[config.mk]
export PLATFORM = asap7
export DESIGN_NAME = mem_port_arbiter
export DESIGN_NICKNAME = d
export VERILOG_FILES = /design/src/rtl/mem_port_arbiter.sv
export SDC_FILE = /design/constraint.sdc
export NUM_CORES = 1
export LEC_CHECK = 0
export ABC_AREA = 1
export BUFFER_PORTS_ARGS = -buffer_cell BUFx3_ASAP7_75t_R
export CORE_MARGIN = 1.2
export CORE_UTILIZATION = 49
export CORNER = TC
export CTS_BUF_LIST = BUFx8_ASAP7_75t_R
export DETAILED_ROUTE_END_ITERATION = 10
export PLACE_DENSITY = 0.85
export SLEW_MARGIN = 20
export SYNTH_ARGS = -nofsm -noshare
export SYNTH_HDL_FRONTEND = slang
export SYNTH_SLANG_ARGS = --single-unit
export TNS_END_PERCENT = 30
[constraint.sdc]
# times in ps, capacitances in fF
create_clock -name clk -period 310 [get_ports clk]
set_input_delay 62 -clock clk [delete_from_list [all_inputs] [get_ports clk]]
set_output_delay 62 -clock clk [all_outputs]
set_load 2 [all_outputs]
[src/rtl/mem_port_arbiter.sv]
// Two-way arbiter sharing one single-port memory between instruction fetch and load/store.
// Data wins by default; fetch is forced after STARVE_LIMIT data grants while it waits.
module mem_port_arbiter #(
    parameter int STARVE_LIMIT = 4,
    parameter int ADDR_W       = 32
) (
    input  logic              clk,
    input  logic              reset,
    input  logic              if_req,
    input  logic [ADDR_W-1:0] if_addr,
    output logic              if_valid,
    output logic [31:0]       if_rdata,
    input  logic              d_req,
    input  logic [ADDR_W-1:0] d_addr,
    input  logic [31:0]       d_wdata,
    input  logic [3:0]        d_wmask,
    input  logic              d_wen,
    output logic              d_valid,
    output logic [31:0]       d_rdata,
    output logic              mem_req,
    output logic [ADDR_W-1:0] mem_addr,
    output logic [31:0]       mem_wdata,
    output logic [3:0]        mem_wmask,
    output logic              mem_wen,
    input  logic              mem_ready,
    input  logic [31:0]       mem_rdata
);

    typedef enum logic [1:0] {IDLE, BUSY_I, BUSY_D} state_t;

    localparam logic [3:0] LIMIT = 4'(STARVE_LIMIT);

    state_t              state_reg, state_next;
    logic [3:0]          streak_reg, streak_next;
    logic                mem_req_reg, mem_req_next;
    logic [ADDR_W-1:0]   mem_addr_reg, mem_addr_next;
    logic [31:0]         mem_wdata_reg, mem_wdata_next;
    logic [3:0]          mem_wmask_reg, mem_wmask_next;
    logic                mem_wen_reg, mem_wen_next;
    logic                grant_d, grant_i;

    always_ff @(posedge clk) begin
        if (reset) begin
            state_reg     <= IDLE;
            streak_reg    <= '0;
            mem_req_reg   <= 1'b0;
            mem_addr_reg  <= '0;
            mem_wdata_reg <= '0;
            mem_wmask_reg <= '0;
            mem_wen_reg   <= 1'b0;
        end else begin
            state_reg     <= state_next;
            streak_reg    <= streak_next;
            mem_req_reg   <= mem_req_next;
            mem_addr_reg  <= mem_addr_next;
            mem_wdata_reg <= mem_wdata_next;
            mem_wmask_reg <= mem_wmask_next;
            mem_wen_reg   <= mem_wen_next;
        end
    end

    always_comb begin
        state_next     = state_reg;
        streak_next    = streak_reg;
        mem_req_next   = mem_req_reg;
        mem_addr_next  = mem_addr_reg;
        mem_wdata_next = mem_wdata_reg;
        mem_wmask_next = mem_wmask_reg;
        mem_wen_next   = mem_wen_reg;

        // Fetch only wins a contested slot once the streak has reached the limit.
        grant_d = d_req && (!if_req || (streak_reg < LIMIT));
        grant_i = if_req && !grant_d;

        case (state_reg)
            IDLE: begin
                if (grant_d) begin
                    state_next     = BUSY_D;
                    mem_req_next   = 1'b1;
                    mem_addr_next  = d_addr;
                    mem_wdata_next = d_wdata;
                    mem_wmask_next = d_wmask;
                    mem_wen_next   = d_wen;
                    if (if_req)
                        streak_next = (streak_reg >= LIMIT) ? LIMIT : streak_reg + 4'd1;
                    else
                        streak_next = '0;
                end else if (grant_i) begin
                    state_next     = BUSY_I;
                    mem_req_next   = 1'b1;
                    mem_addr_next  = if_addr;
                    mem_wmask_next = '0;
                    mem_wen_next   = 1'b0;
                    streak_next    = '0;
                end
            end
            BUSY_I, BUSY_D: begin
                if (mem_ready) begin
                    state_next   = IDLE;
                    mem_req_next = 1'b0;
                end
            end
            default: begin
                state_next   = IDLE;
                mem_req_next = 1'b0;
            end
        endcase
    end

    assign if_valid  = (state_reg == BUSY_I) && mem_ready;
    assign d_valid   = (state_reg == BUSY_D) && mem_ready;
    assign if_rdata  = mem_rdata;
    assign d_rdata   = mem_rdata;
    assign mem_req   = mem_req_reg;
    assign mem_addr  = mem_addr_reg;
    assign mem_wdata = mem_wdata_reg;
    assign mem_wmask = mem_wmask_reg;
    assign mem_wen   = mem_wen_reg;

endmodule

==> impl_results.md, run 1 <==
- Status: completed
- Root buffer cell: BUFx8
- Cell row count: 42
- Count of cell types in the netlist: 19
- Unrepaired setup endpoints after global routing: false
- Final hold vios: 0
- WS Path Type: reg -> out
- Die Wd: 14.1 um
- Req. time, crit path: about 250 ps
- Top post-synthesis cells by area: DFFHQNx1 (33%), AOI21x1 (18%), OAI21x1 (12%)
- Share of cells above drive strength 1: 29.4%
- Post-layout instance count excluding filler cells: a little over 800
- DRT Pass-1 Iters: 3
- Clock latency on the worst-skew pair: 52 ps
- CTS clk-pin slew, worst paths: 16 ps
- Die area: 199 sq um
- Bufs on Longest Clock Path: 2
- Pin count of the biggest net entering global routing: 41
- Worst Tran Pin Value: 160 ps
- WL/cell: about 1.9 um
- Core outline area: 132 sq um
- Initial Util: 50.8%
- Post-synth top area share: roughly 33%
- Final worst-path cycle share: 84.3%
- Nets@finish: approximately 860
- Simple-gate share of the synthesized area: 16.1%
- DP Cell Count: 790
- XOR/XNOR Fraction of Synth Area: 0%
- TritonCTS clock tree: done
- Syn Area/Cell: approximately 0.11 sq um
- Lkg Pwr: 71.2 nW
- Worst min path class: in -> reg
- Maximum clock frequency: 3.83 GHz
- Worst clock skew: 3.06 ps
- Syn Inst Count: 614
- Critical path launch point: state_reg[0]$_SDFFE_PP0P_
- Routed Antenna Nets: 0
- Final WL: between 1 and 1.5 mm
- CTS resizes: 0
- WP data arrival: 199 ps
- Tmin final: 261 ps
- Sequential share of the synthesized area: 32.6%
- Synth Register Bits: 75
- Die H: 14.1 um
- Adder-Cell Fraction of Synth Area: 0%
- Detail Placement HPWL: 1.15 mm
- Compound-gate portion of the synthesized area: a little under a third
- First-pass GRT wire length: roughly 2.3 mm
- Hold Slack: 30.0 ps
- Main combinational cell family by area after synthesis: compound AO/OA/AOI/OAI gates
- Post-synthesis instance area: 67.2 sq um
- Area leader, netlist: DFFHQNx1
- Diode count: 0
- CP Launch Type: register
- Remaining Overflow, GRT: 0
- Syn nets: around 750
- Drt first-iter violations: 44
- Sink Count: 75
- Worst R2R Start: state_reg[0]$_SDFFE_PP0P_
- Slew HR: about half
- Final Setup Violations: 0
- Htree depth: 3
- PD cells: 9550 mW/mm^2
- Yosys warns: 1
- Vias in the first global route: 4939
- Hold-fix buffers, CTS: 0
- Max-cap violations: 0
- Post-CTS setup repair buffer count: 0
- Peak supply drop: 3090 uV
- Synth-to-layout area growth: 20.6%
- Vias per inst: 6.25
- RePlAce Congestion: 0.554
- Power, Total: between 0.0007 and 0.0008 W
- Inserted Clock Buffers: 9
- Max-slew violations: 0
- Critical Path End Type: output port
- I/O pins: 274
- DRC Markers: 0
- Fin Setup TNS: 0 ps
- Via count: 5033
- Hold path start: d_wdata[15]
- CP max FO: 4
- GRT Overall Usage: 9.15%
- # port buffers: 177
-- area by class of cell --
class	instances	area, sq um
fill	752	51.2
multi-input combinational	298	31.3
sequential	75	21.9
timing repair buffer	192	17.0
inverter	141	6.20
tap	84	2.45
clock buffer	11	1.92
clock inverter	4	0.219
-- path summary, 6_finish.rpt --
kind | cells after the start | to | slack (ps)
setup / recovery | 3 | if_valid | 49
hold / removal | 3 | mem_wdata[15]$_SDFFE_PP0P_ | 30
setup reg to reg | 5 | mem_addr[9]$_SDFFE_PP0P_ | 53
hold reg to reg | 1 | mem_req$_SDFFE_PP0P_ | 61
-- through the flow --
stage / setup slack (ps) / instance area, sq um / utilization, %
floorplan: 82.8 / 67.2 / -
global placement: 33.4 / 78.9 / 59.6
detailed placement: 31.4 / 78.9 / 59.6
CTS: 46.4 / 81.0 / 61.3
global route: 40.1 / 81.0 / 61.3
finish: 48.6 / 81.0 / 61.3
-- power breakdown --
part	total, W	switching, W	leakage [nW]	internal [W]
Combinational	0.000225	0.000132	51.6	0.0000927
Clock	0.000224	0.000101	2.81	0.000123
Sequential	0.000325	0.00000732	16.8	0.000318
Total	0.000774	0.000241	71.2	0.000533
-- cells in the mapped netlist --
cell type	number
INVx1	140
AOI21x1	103
BUFx2	83
NAND2x1	79
DFFHQNx1	75
OAI21x1	68
NOR2x1	36
BUFx3	10
BUFx4f	5
AND3x1	4
OA21x2	3
AND2x2	1
AO21x1	1
AOI221x1	1
BUFx4	1
BUFx6f	1
INVx3	1
NAND2x2	1
NOR2x2	1
-- routing by layer --
layer | routed length [um] | vias up | part of all wire, % | track usage (%)
M1 | - | 1991 | - | -
M2 | 536 | 2528 | 36 | 18.6
M3 | 650 | 311 | 43 | 17.0
M4 | 165 | 175 | 11 | 4.31
M5 | 139 | 28 | 9.3 | 5.10
M6 | 4 | 0 | 0.27 | 0.320
M7 | 0 | - | 0 | 0
-- cell usage in the layout (no fill, tap or decap) --
cell type  instances
BUFx3            188
INVx1            142
AOI21x1          103
NAND2x1           79
DFFHQNx1          75
OAI21x1           68
NOR2x1            36
BUFx8             11
AND3x1             4
BUFx6f             4
OA21x2             3
INVx3              2
NAND2x2            1
NOR2x2             1
AND2x2             1
AO21x1             1
AOI221x1           1
INVx2              1
-- worst max-delay path: stages (launching register included) --
cell,delay [ps]
DFFHQNx1,68
INVx1,25
AND3x1,32
BUFx3,21
-- cell families after synthesis --
family / Yosys count
buffers and inverters: 241
AOI/OAI and AO/OA: 176
and+or+nand+nor: 122
DFF: 75
(Power assumes the default switching activity.)
==> run 2: changes to the inputs <==
--- a/config.mk
+++ b/config.mk
@@ -8,11 +8,11 @@
 export ABC_AREA = 1
 export BUFFER_PORTS_ARGS = -buffer_cell BUFx3_ASAP7_75t_R
 export CORE_MARGIN = 1.2
-export CORE_UTILIZATION = 49
+export CORE_UTILIZATION = 44
 export CORNER = TC
 export CTS_BUF_LIST = BUFx8_ASAP7_75t_R
 export DETAILED_ROUTE_END_ITERATION = 10
-export PLACE_DENSITY = 0.85
+export PLACE_DENSITY = 0.8
 export SLEW_MARGIN = 20
 export SYNTH_ARGS = -nofsm -noshare
 export SYNTH_HDL_FRONTEND = slang
==> constraint.sdc (replaced) <==
# times in ps, capacitances in fF
create_clock -name clk -period 210 [get_ports clk]
set_input_delay 42 -clock clk [delete_from_list [all_inputs] [get_ports clk]]
set_output_delay 42 -clock clk [all_outputs]
set_load 2 [all_outputs]
==> run 2 against run 1 <==
The flow now finishes with violations (setup timing). Non-clock buffer count up 23. Core utilization down 3.6 points. Wire length is 1.3% higher. Clock power rose by 38%. Combinational power rose by 72%. Global-route usage decreased by 0.87 points. Die area rose by 9.4%. Largest power group unchanged. Highest routed layer unchanged.
==> impl_results.md, run 2 (synthesis results as in run 1) <==
- Status: complete, but fails checks
- Failing checks: setup timing
- # fillers: 735
- Maximum clock frequency: 4.32 GHz
- Die H: approximately 15 um
- # port buffers: 177
- I/O pins: 274
- Post-route design area: 86.3 sq um
- Reg2Reg Setup Slack: -1 ps
- Worst r2r dst: mem_wdata[3]$_SDFFE_PP0P_
- Largest delay share family, worst path: buffers and inverters
- Root buffer cell: BUFx8
- Req. time, crit path: roughly 170 ps
- Hold-fix buffers, CTS: 0
- Nets@finish: about 900
- Lkg Pwr: between 70 and 80 nW
- TritonCTS clock tree: done
- Final worst-path cycle share: 110%
- CTS clk-pin slew, worst paths: around 17 ps
- Final WL: roughly 1.5 mm
- PD cells: between 10000 and 15000 mW/mm^2
- Worst path slowest cell: DFFHQNx1
- Htree depth: 3
- Dpl ws: 2.34 ps
- Die Wd: 14.8 um
- Final Setup Violations: 8
- Max-slew violations: 0
- Most common cell after layout, fill and taps aside: BUFx3
- Drt first-iter violations: 66
- Max-cap violations: 0
- Crit-path cells: BUFx3 > INVx2 > AND3x1 > BUFx3
- Worst R2R Start: streak_reg[2]$_SDFFE_PP0P_
- Final hold vios: 0
- Vias per inst: 6.12
- Inserted Clock Buffers: 9
- Initial Util: 44.9%
- Unrepaired setup endpoints after global routing: true
- Routed Antenna Nets: 0
- Tmin final: 231 ps
- Placed instance area: 81.5 sq um
- Via count: 5107
- Slew HR: 72.0%
- Core outline area: 150 sq um
- Die area: 218 sq um
- Worst min path class: in -> reg
- WS Path Type: reg -> out
- Cell row count: 45
- CP max FO: 3
- Worst clock skew: between 2 and 2.5 ps
- WL/cell: 1.82 um
- Sink Count: 75
- Share of cells above drive strength 1: approximately a third
- Hold path start: d_wdata[15]
- Levels on crit path: 4
- Critical path launch point: state_reg[0]$_SDFFE_PP0P_
- First-pass GRT wire length: 2.32 mm
- Pin count of the biggest net entering global routing: 34
- WP data arrival: between 150 and 200 ps
- Worst Tran Pin Value: 89.5 ps
- Crit path to: if_valid
- Remaining Overflow, GRT: 0
- CP max stage delay: 55 ps
- Peak supply drop: 4170 uV
- Vias in the first global route: between 4000 and 5000
- Critical Path End Type: output port
- GRT Overall Usage: just over 8%
- DRT Pass-1 Iters: 2
- Diode count: 0
- DRC Markers: 0
- Synth-to-layout area growth: 28.5%
- Crit path buf inv count: 3
- Detail Placement HPWL: 1.20 mm
- Final WS setup: -21.4 ps
- Most frequent cells in the layout: BUFx3 (191), INVx1 (138), AOI21x1 (103)
- Bufs on Longest Clock Path: 2
- Crit-path most repeated cell: BUFx3
- CP Launch Type: register
- Clock latency on the worst-skew pair: 53 ps
- Power, Total: 0.00117 W
- RePlAce Congestion: 0.559
- R2R depth: 6
- Hold Slack: slightly below 10 ps
## run 2: worst min-delay path by stage
stage,end,slack [ps],cells after the start
after CTS,mem_wdata[23]$_SDFFE_PP0P_,8,3
after global placement,mem_req$_SDFFE_PP0P_,60,1
after detailed placement,mem_req$_SDFFE_PP0P_,61,1
after global routing,mem_wdata[11]$_SDFFE_PP0P_,7,3
final,mem_wdata[15]$_SDFFE_PP0P_,10,3
after floorplan,mem_wdata[18]$_SDFFE_PP0P_,51,2
## run 2: report_power, final
group	internal (W)	switching (W)	leakage, nW
Sequential	0.000469	0.00000985	16.8
Clock	0.000155	0.000153	2.56
Combinational	0.000177	0.000211	60.0
Total	0.000801	0.000374	79.4
## run 2: per-stage QoR
step / util, % / cells / setup TNS, ps
4_1_cts: 56.0 / 824 / -54.6
3_5_place_dp: 54.5 / 807 / 0
3_3_place_gp: 54.5 / 807 / 0
6_report: 57.7 / 834 / -40.5
2_1_floorplan: - / 614 / -355
5_1_grt: 57.7 / 834 / -405
## run 2: timing repair
item                       CTS  global route
cloned                       0             4
setup buffers                2             6
setup endpoints to repair    2            38
pin swaps                    0            10
gates resized for setup      2            20
## run 2: worst min-delay path: cells and delay by family
kind,cells,cell delay (ps)
buffers and inverters,1,14
AND/OR/NAND/NOR,1,12
AO/OA/AOI/OAI,1,9
## run 2: layer usage
| metal | wire length [um] | global-route usage, % | vias up |
|---|---|---|---|
| M7 | 0 | 0 | - |
| M6 | 3 | 0.238 | 0 |
| M5 | 129 | 4.22 | 14 |
| M4 | 191 | 4.32 | 181 |
| M3 | 642 | 14.8 | 333 |
| M2 | 548 | 17.4 | 2542 |
| M1 | - | - | 2037 |
## run 2: area by class of cell
cell class                 instances  area [sq um]  area share, %
multi-input combinational        298          31.9           37.0
sequential                        75          21.9           25.4
timing repair buffer             215          21.6           25.1
inverter                         141          6.25           7.25
tap                               90          2.62           3.04
clock buffer                       9          1.57           1.83
clock inverter                     6         0.408          0.473
==> run 3: changes to the inputs <==
==> constraint.sdc (replaced) <==
# times in ps, capacitances in fF
create_clock -name clk -period 210 [get_ports clk]
set_input_delay 10.5 -clock clk [delete_from_list [all_inputs] [get_ports clk]]
set_output_delay 10.5 -clock clk [all_outputs]
set_load 2 [all_outputs]
==> run 3 against run 2 <==
Clock power increased by 3%. Cell count increased by 15%. Non-clock buffer count increased by 122. Largest cell class unchanged. Clock skew decreased by 0.28 ps. Largest power group unchanged. Critical endpoint is now mem_addr[19]$_SDFFE_PP0P_. Critical path depth increased by 1. Wire length increased by 12%. Via count increased by 11%. The run now ends clean. Worst hold slack got worse by 9.4 ps. Setup slack improved by 24 ps. Final area increased by 8.7%. Sequential power about the same.
==> impl_results.md, run 3 (synthesis results as in run 1) <==
- Sink Count: 75
- WHS Endpoint: mem_addr[27]$_SDFFE_PP0P_
- Unrepaired setup endpoints after global routing: true
- Maximum clock frequency: 4.81 GHz
- Share of cells above drive strength 1: 42.5%
- Die area: 218 sq um
- Post-route design area: 93.7 sq um
- Tmin final: just over 200 ps
- Vias in the first global route: between 5000 and 6000
- Final WL: 1.69 mm
- Synth-to-layout area growth: 39.6%
- WP data arrival: 255 ps
- CP max stage delay: 60 ps
- Lkg Pwr: 84.9 nW
- Inserted Clock Buffers: 9
- # port buffers: 177
- Worst min path class: in -> reg
- Die H: 14.8 um
- DRT Pass-1 Iters: 4
- Placed instance area: between 80 and 90 sq um
- CP max FO: 31
- RePlAce Congestion: approximately 0.57
- Most common cell after layout, fill and taps aside: BUFx3
- Bufs on Longest Clock Path: 2
- WS Path Type: reg -> reg
- Pin count of the biggest net entering global routing: 34
- I/O pins: 274
- Crit path buf inv count: 1
- R2R depth: 5
- CP Launch Type: register
- # fillers: 682
- Nets@finish: 1000
- Levels on crit path: 5
- Post-layout instance count excluding filler cells: 956
- TritonCTS clock tree: done
- Hold depth: 5
- Crit-path most repeated cell: OAI21x1
- DRC Markers: 0
- Max-cap violations: 0
- Cell row count: 45
- Largest delay share family, worst path: compound AO/OA/AOI/OAI gates
- Slew HR: 53.0%
- Fin Setup TNS: 0 ps
- Worst path slowest cell: DFFHQNx1
- Status: completed
- Worst Tran Pin Value: ~150 ps
- Diode count: 0
- Remaining Overflow, GRT: 0
- Final Setup Violations: 0
- Vias per inst: 5.93
- Most frequent cells in the layout: BUFx3 (183), INVx1 (141), BUFx2 (136)
- Req. time, crit path: 257 ps
- Final worst-path cycle share: between 90% and 100%
- Initial Util: 44.9%
- Core Util, Final: 62.7%
- Core outline area: 150 sq um
- Drt first-iter violations: 78
- Routed Antenna Nets: 0
- CTS clk-pin slew, worst paths: 16 ps
- DP Cell Count: 801
- Worst r2r dst: mem_addr[19]$_SDFFE_PP0P_
- Detail Placement HPWL: 1.18 mm
- PD cells: 12800 mW/mm^2
- Peak supply drop: 3980 uV
- Crit-path cells: OAI21x1 > BUFx10 > NOR2x1 > OAI21x1 > AOI21x1
- Htree depth: 3
- Worst clock skew: 2.17 ps
- Clock latency on the worst-skew pair: 53 ps
- First-pass GRT wire length: between 2 and 3 mm
- Root buffer cell: BUFx8
- Hold path start: d_addr[27]
- Max-slew violations: 0
- Die Wd: 14.8 um
- Via count: 5668
- Worst R2R Start: streak_reg[2]$_SDFFE_PP0P_
- Final hold vios: 0
- Reg2Reg Setup Slack: 2 ps
- Critical Path End Type: register
- GRT Overall Usage: 9.47%
- WL/cell: 1.77 um
[run 3: cell types whose count changed in the layout (fill, tap and decap cells not counted), sizes merged]
| cell | before | now |
|---|---|---|
| INV | 147 | 146 |
| BUF | 224 | 347 |
[run 3: how the worst max path moves through the flow]
stage	startpoint	end	slack, ps
final	streak_reg[2]$_SDFFE_PP0P_	mem_addr[19]$_SDFFE_PP0P_	2
after global routing	state_reg[0]$_SDFFE_PP0P_	if_valid	-6
after CTS	state_reg[1]$_SDFFE_PP0P_	d_valid	-1
after detailed placement	streak_reg[2]$_SDFFE_PP0P_	mem_addr[20]$_SDFFE_PP0P_	-2
after global placement	state_reg[1]$_SDFFE_PP0P_	state_reg[0]$_SDFFE_PP0P_	1
after floorplan	state_reg[0]$_SDFFE_PP0P_	streak_reg[0]$_SDFFE_PP0P_	-12
[run 3: repair_timing]
action,4_1_cts,5_1_grt
setup buffers,1,2
pin swaps,1,2
hold buffers,135,1
endpoints found under the hold margin,72,1
setup endpoints to repair,17,50
gates cloned,0,1
gates resized for setup,4,7
[run 3: where the power goes]
group | switching [W] | total, W | internal [W]
clock network | 0.000150 | 0.000317 | 0.000167
logic | 0.000220 | 0.000407 | 0.000187
registers | 0.0000103 | 0.000479 | 0.000469
[run 3: layout make-up]
| cell class | count | area (sq um) | area share, % |
|---|---|---|---|
| multi-input cells | 298 | 31.9 | 34.0 |
| repair buffers | 337 | 29.0 | 31.0 |
| clock buffers | 10 | 1.75 | 1.87 |
| flip-flops and latches | 75 | 21.9 | 23.3 |
| inverters | 141 | 6.25 | 6.67 |
| clock inverters | 5 | 0.277 | 0.296 |
| well taps | 90 | 2.62 | 2.80 |
[run 3: tightest hold or removal path, delay by kind of cell]
kind	cells	cell delay, ps
AOI/OAI and AO/OA	2	22
buffers and inverters	2	22
and+or+nand+nor	1	12
[run 3: through the flow]
| step | power (W) | setup WS, ps | hold WS (ps) |
|---|---|---|---|
| after global placement | 0.000839 | 0.994 | 21.1 |
| after detailed placement | 0.000843 | -2.45 | 21.1 |
| after global routing | 0.00124 | -5.89 | 0.215 |
| final | 0.00120 | 2.12 | 0.232 |
| after floorplan | 0.000758 | -11.9 | 19.7 |
| after CTS | 0.00120 | -1.07 | 0.0515 |
[run 3: metal layers]
metal,GRT usage (%),routed length [um],vias to the layer above
M3,18.9,794,369
M5,4.45,126,17
M4,4.26,204,186
M6,0.297,4,0
M1,-,-,2281
M2,18.5,560,2815
M7,0,0,-
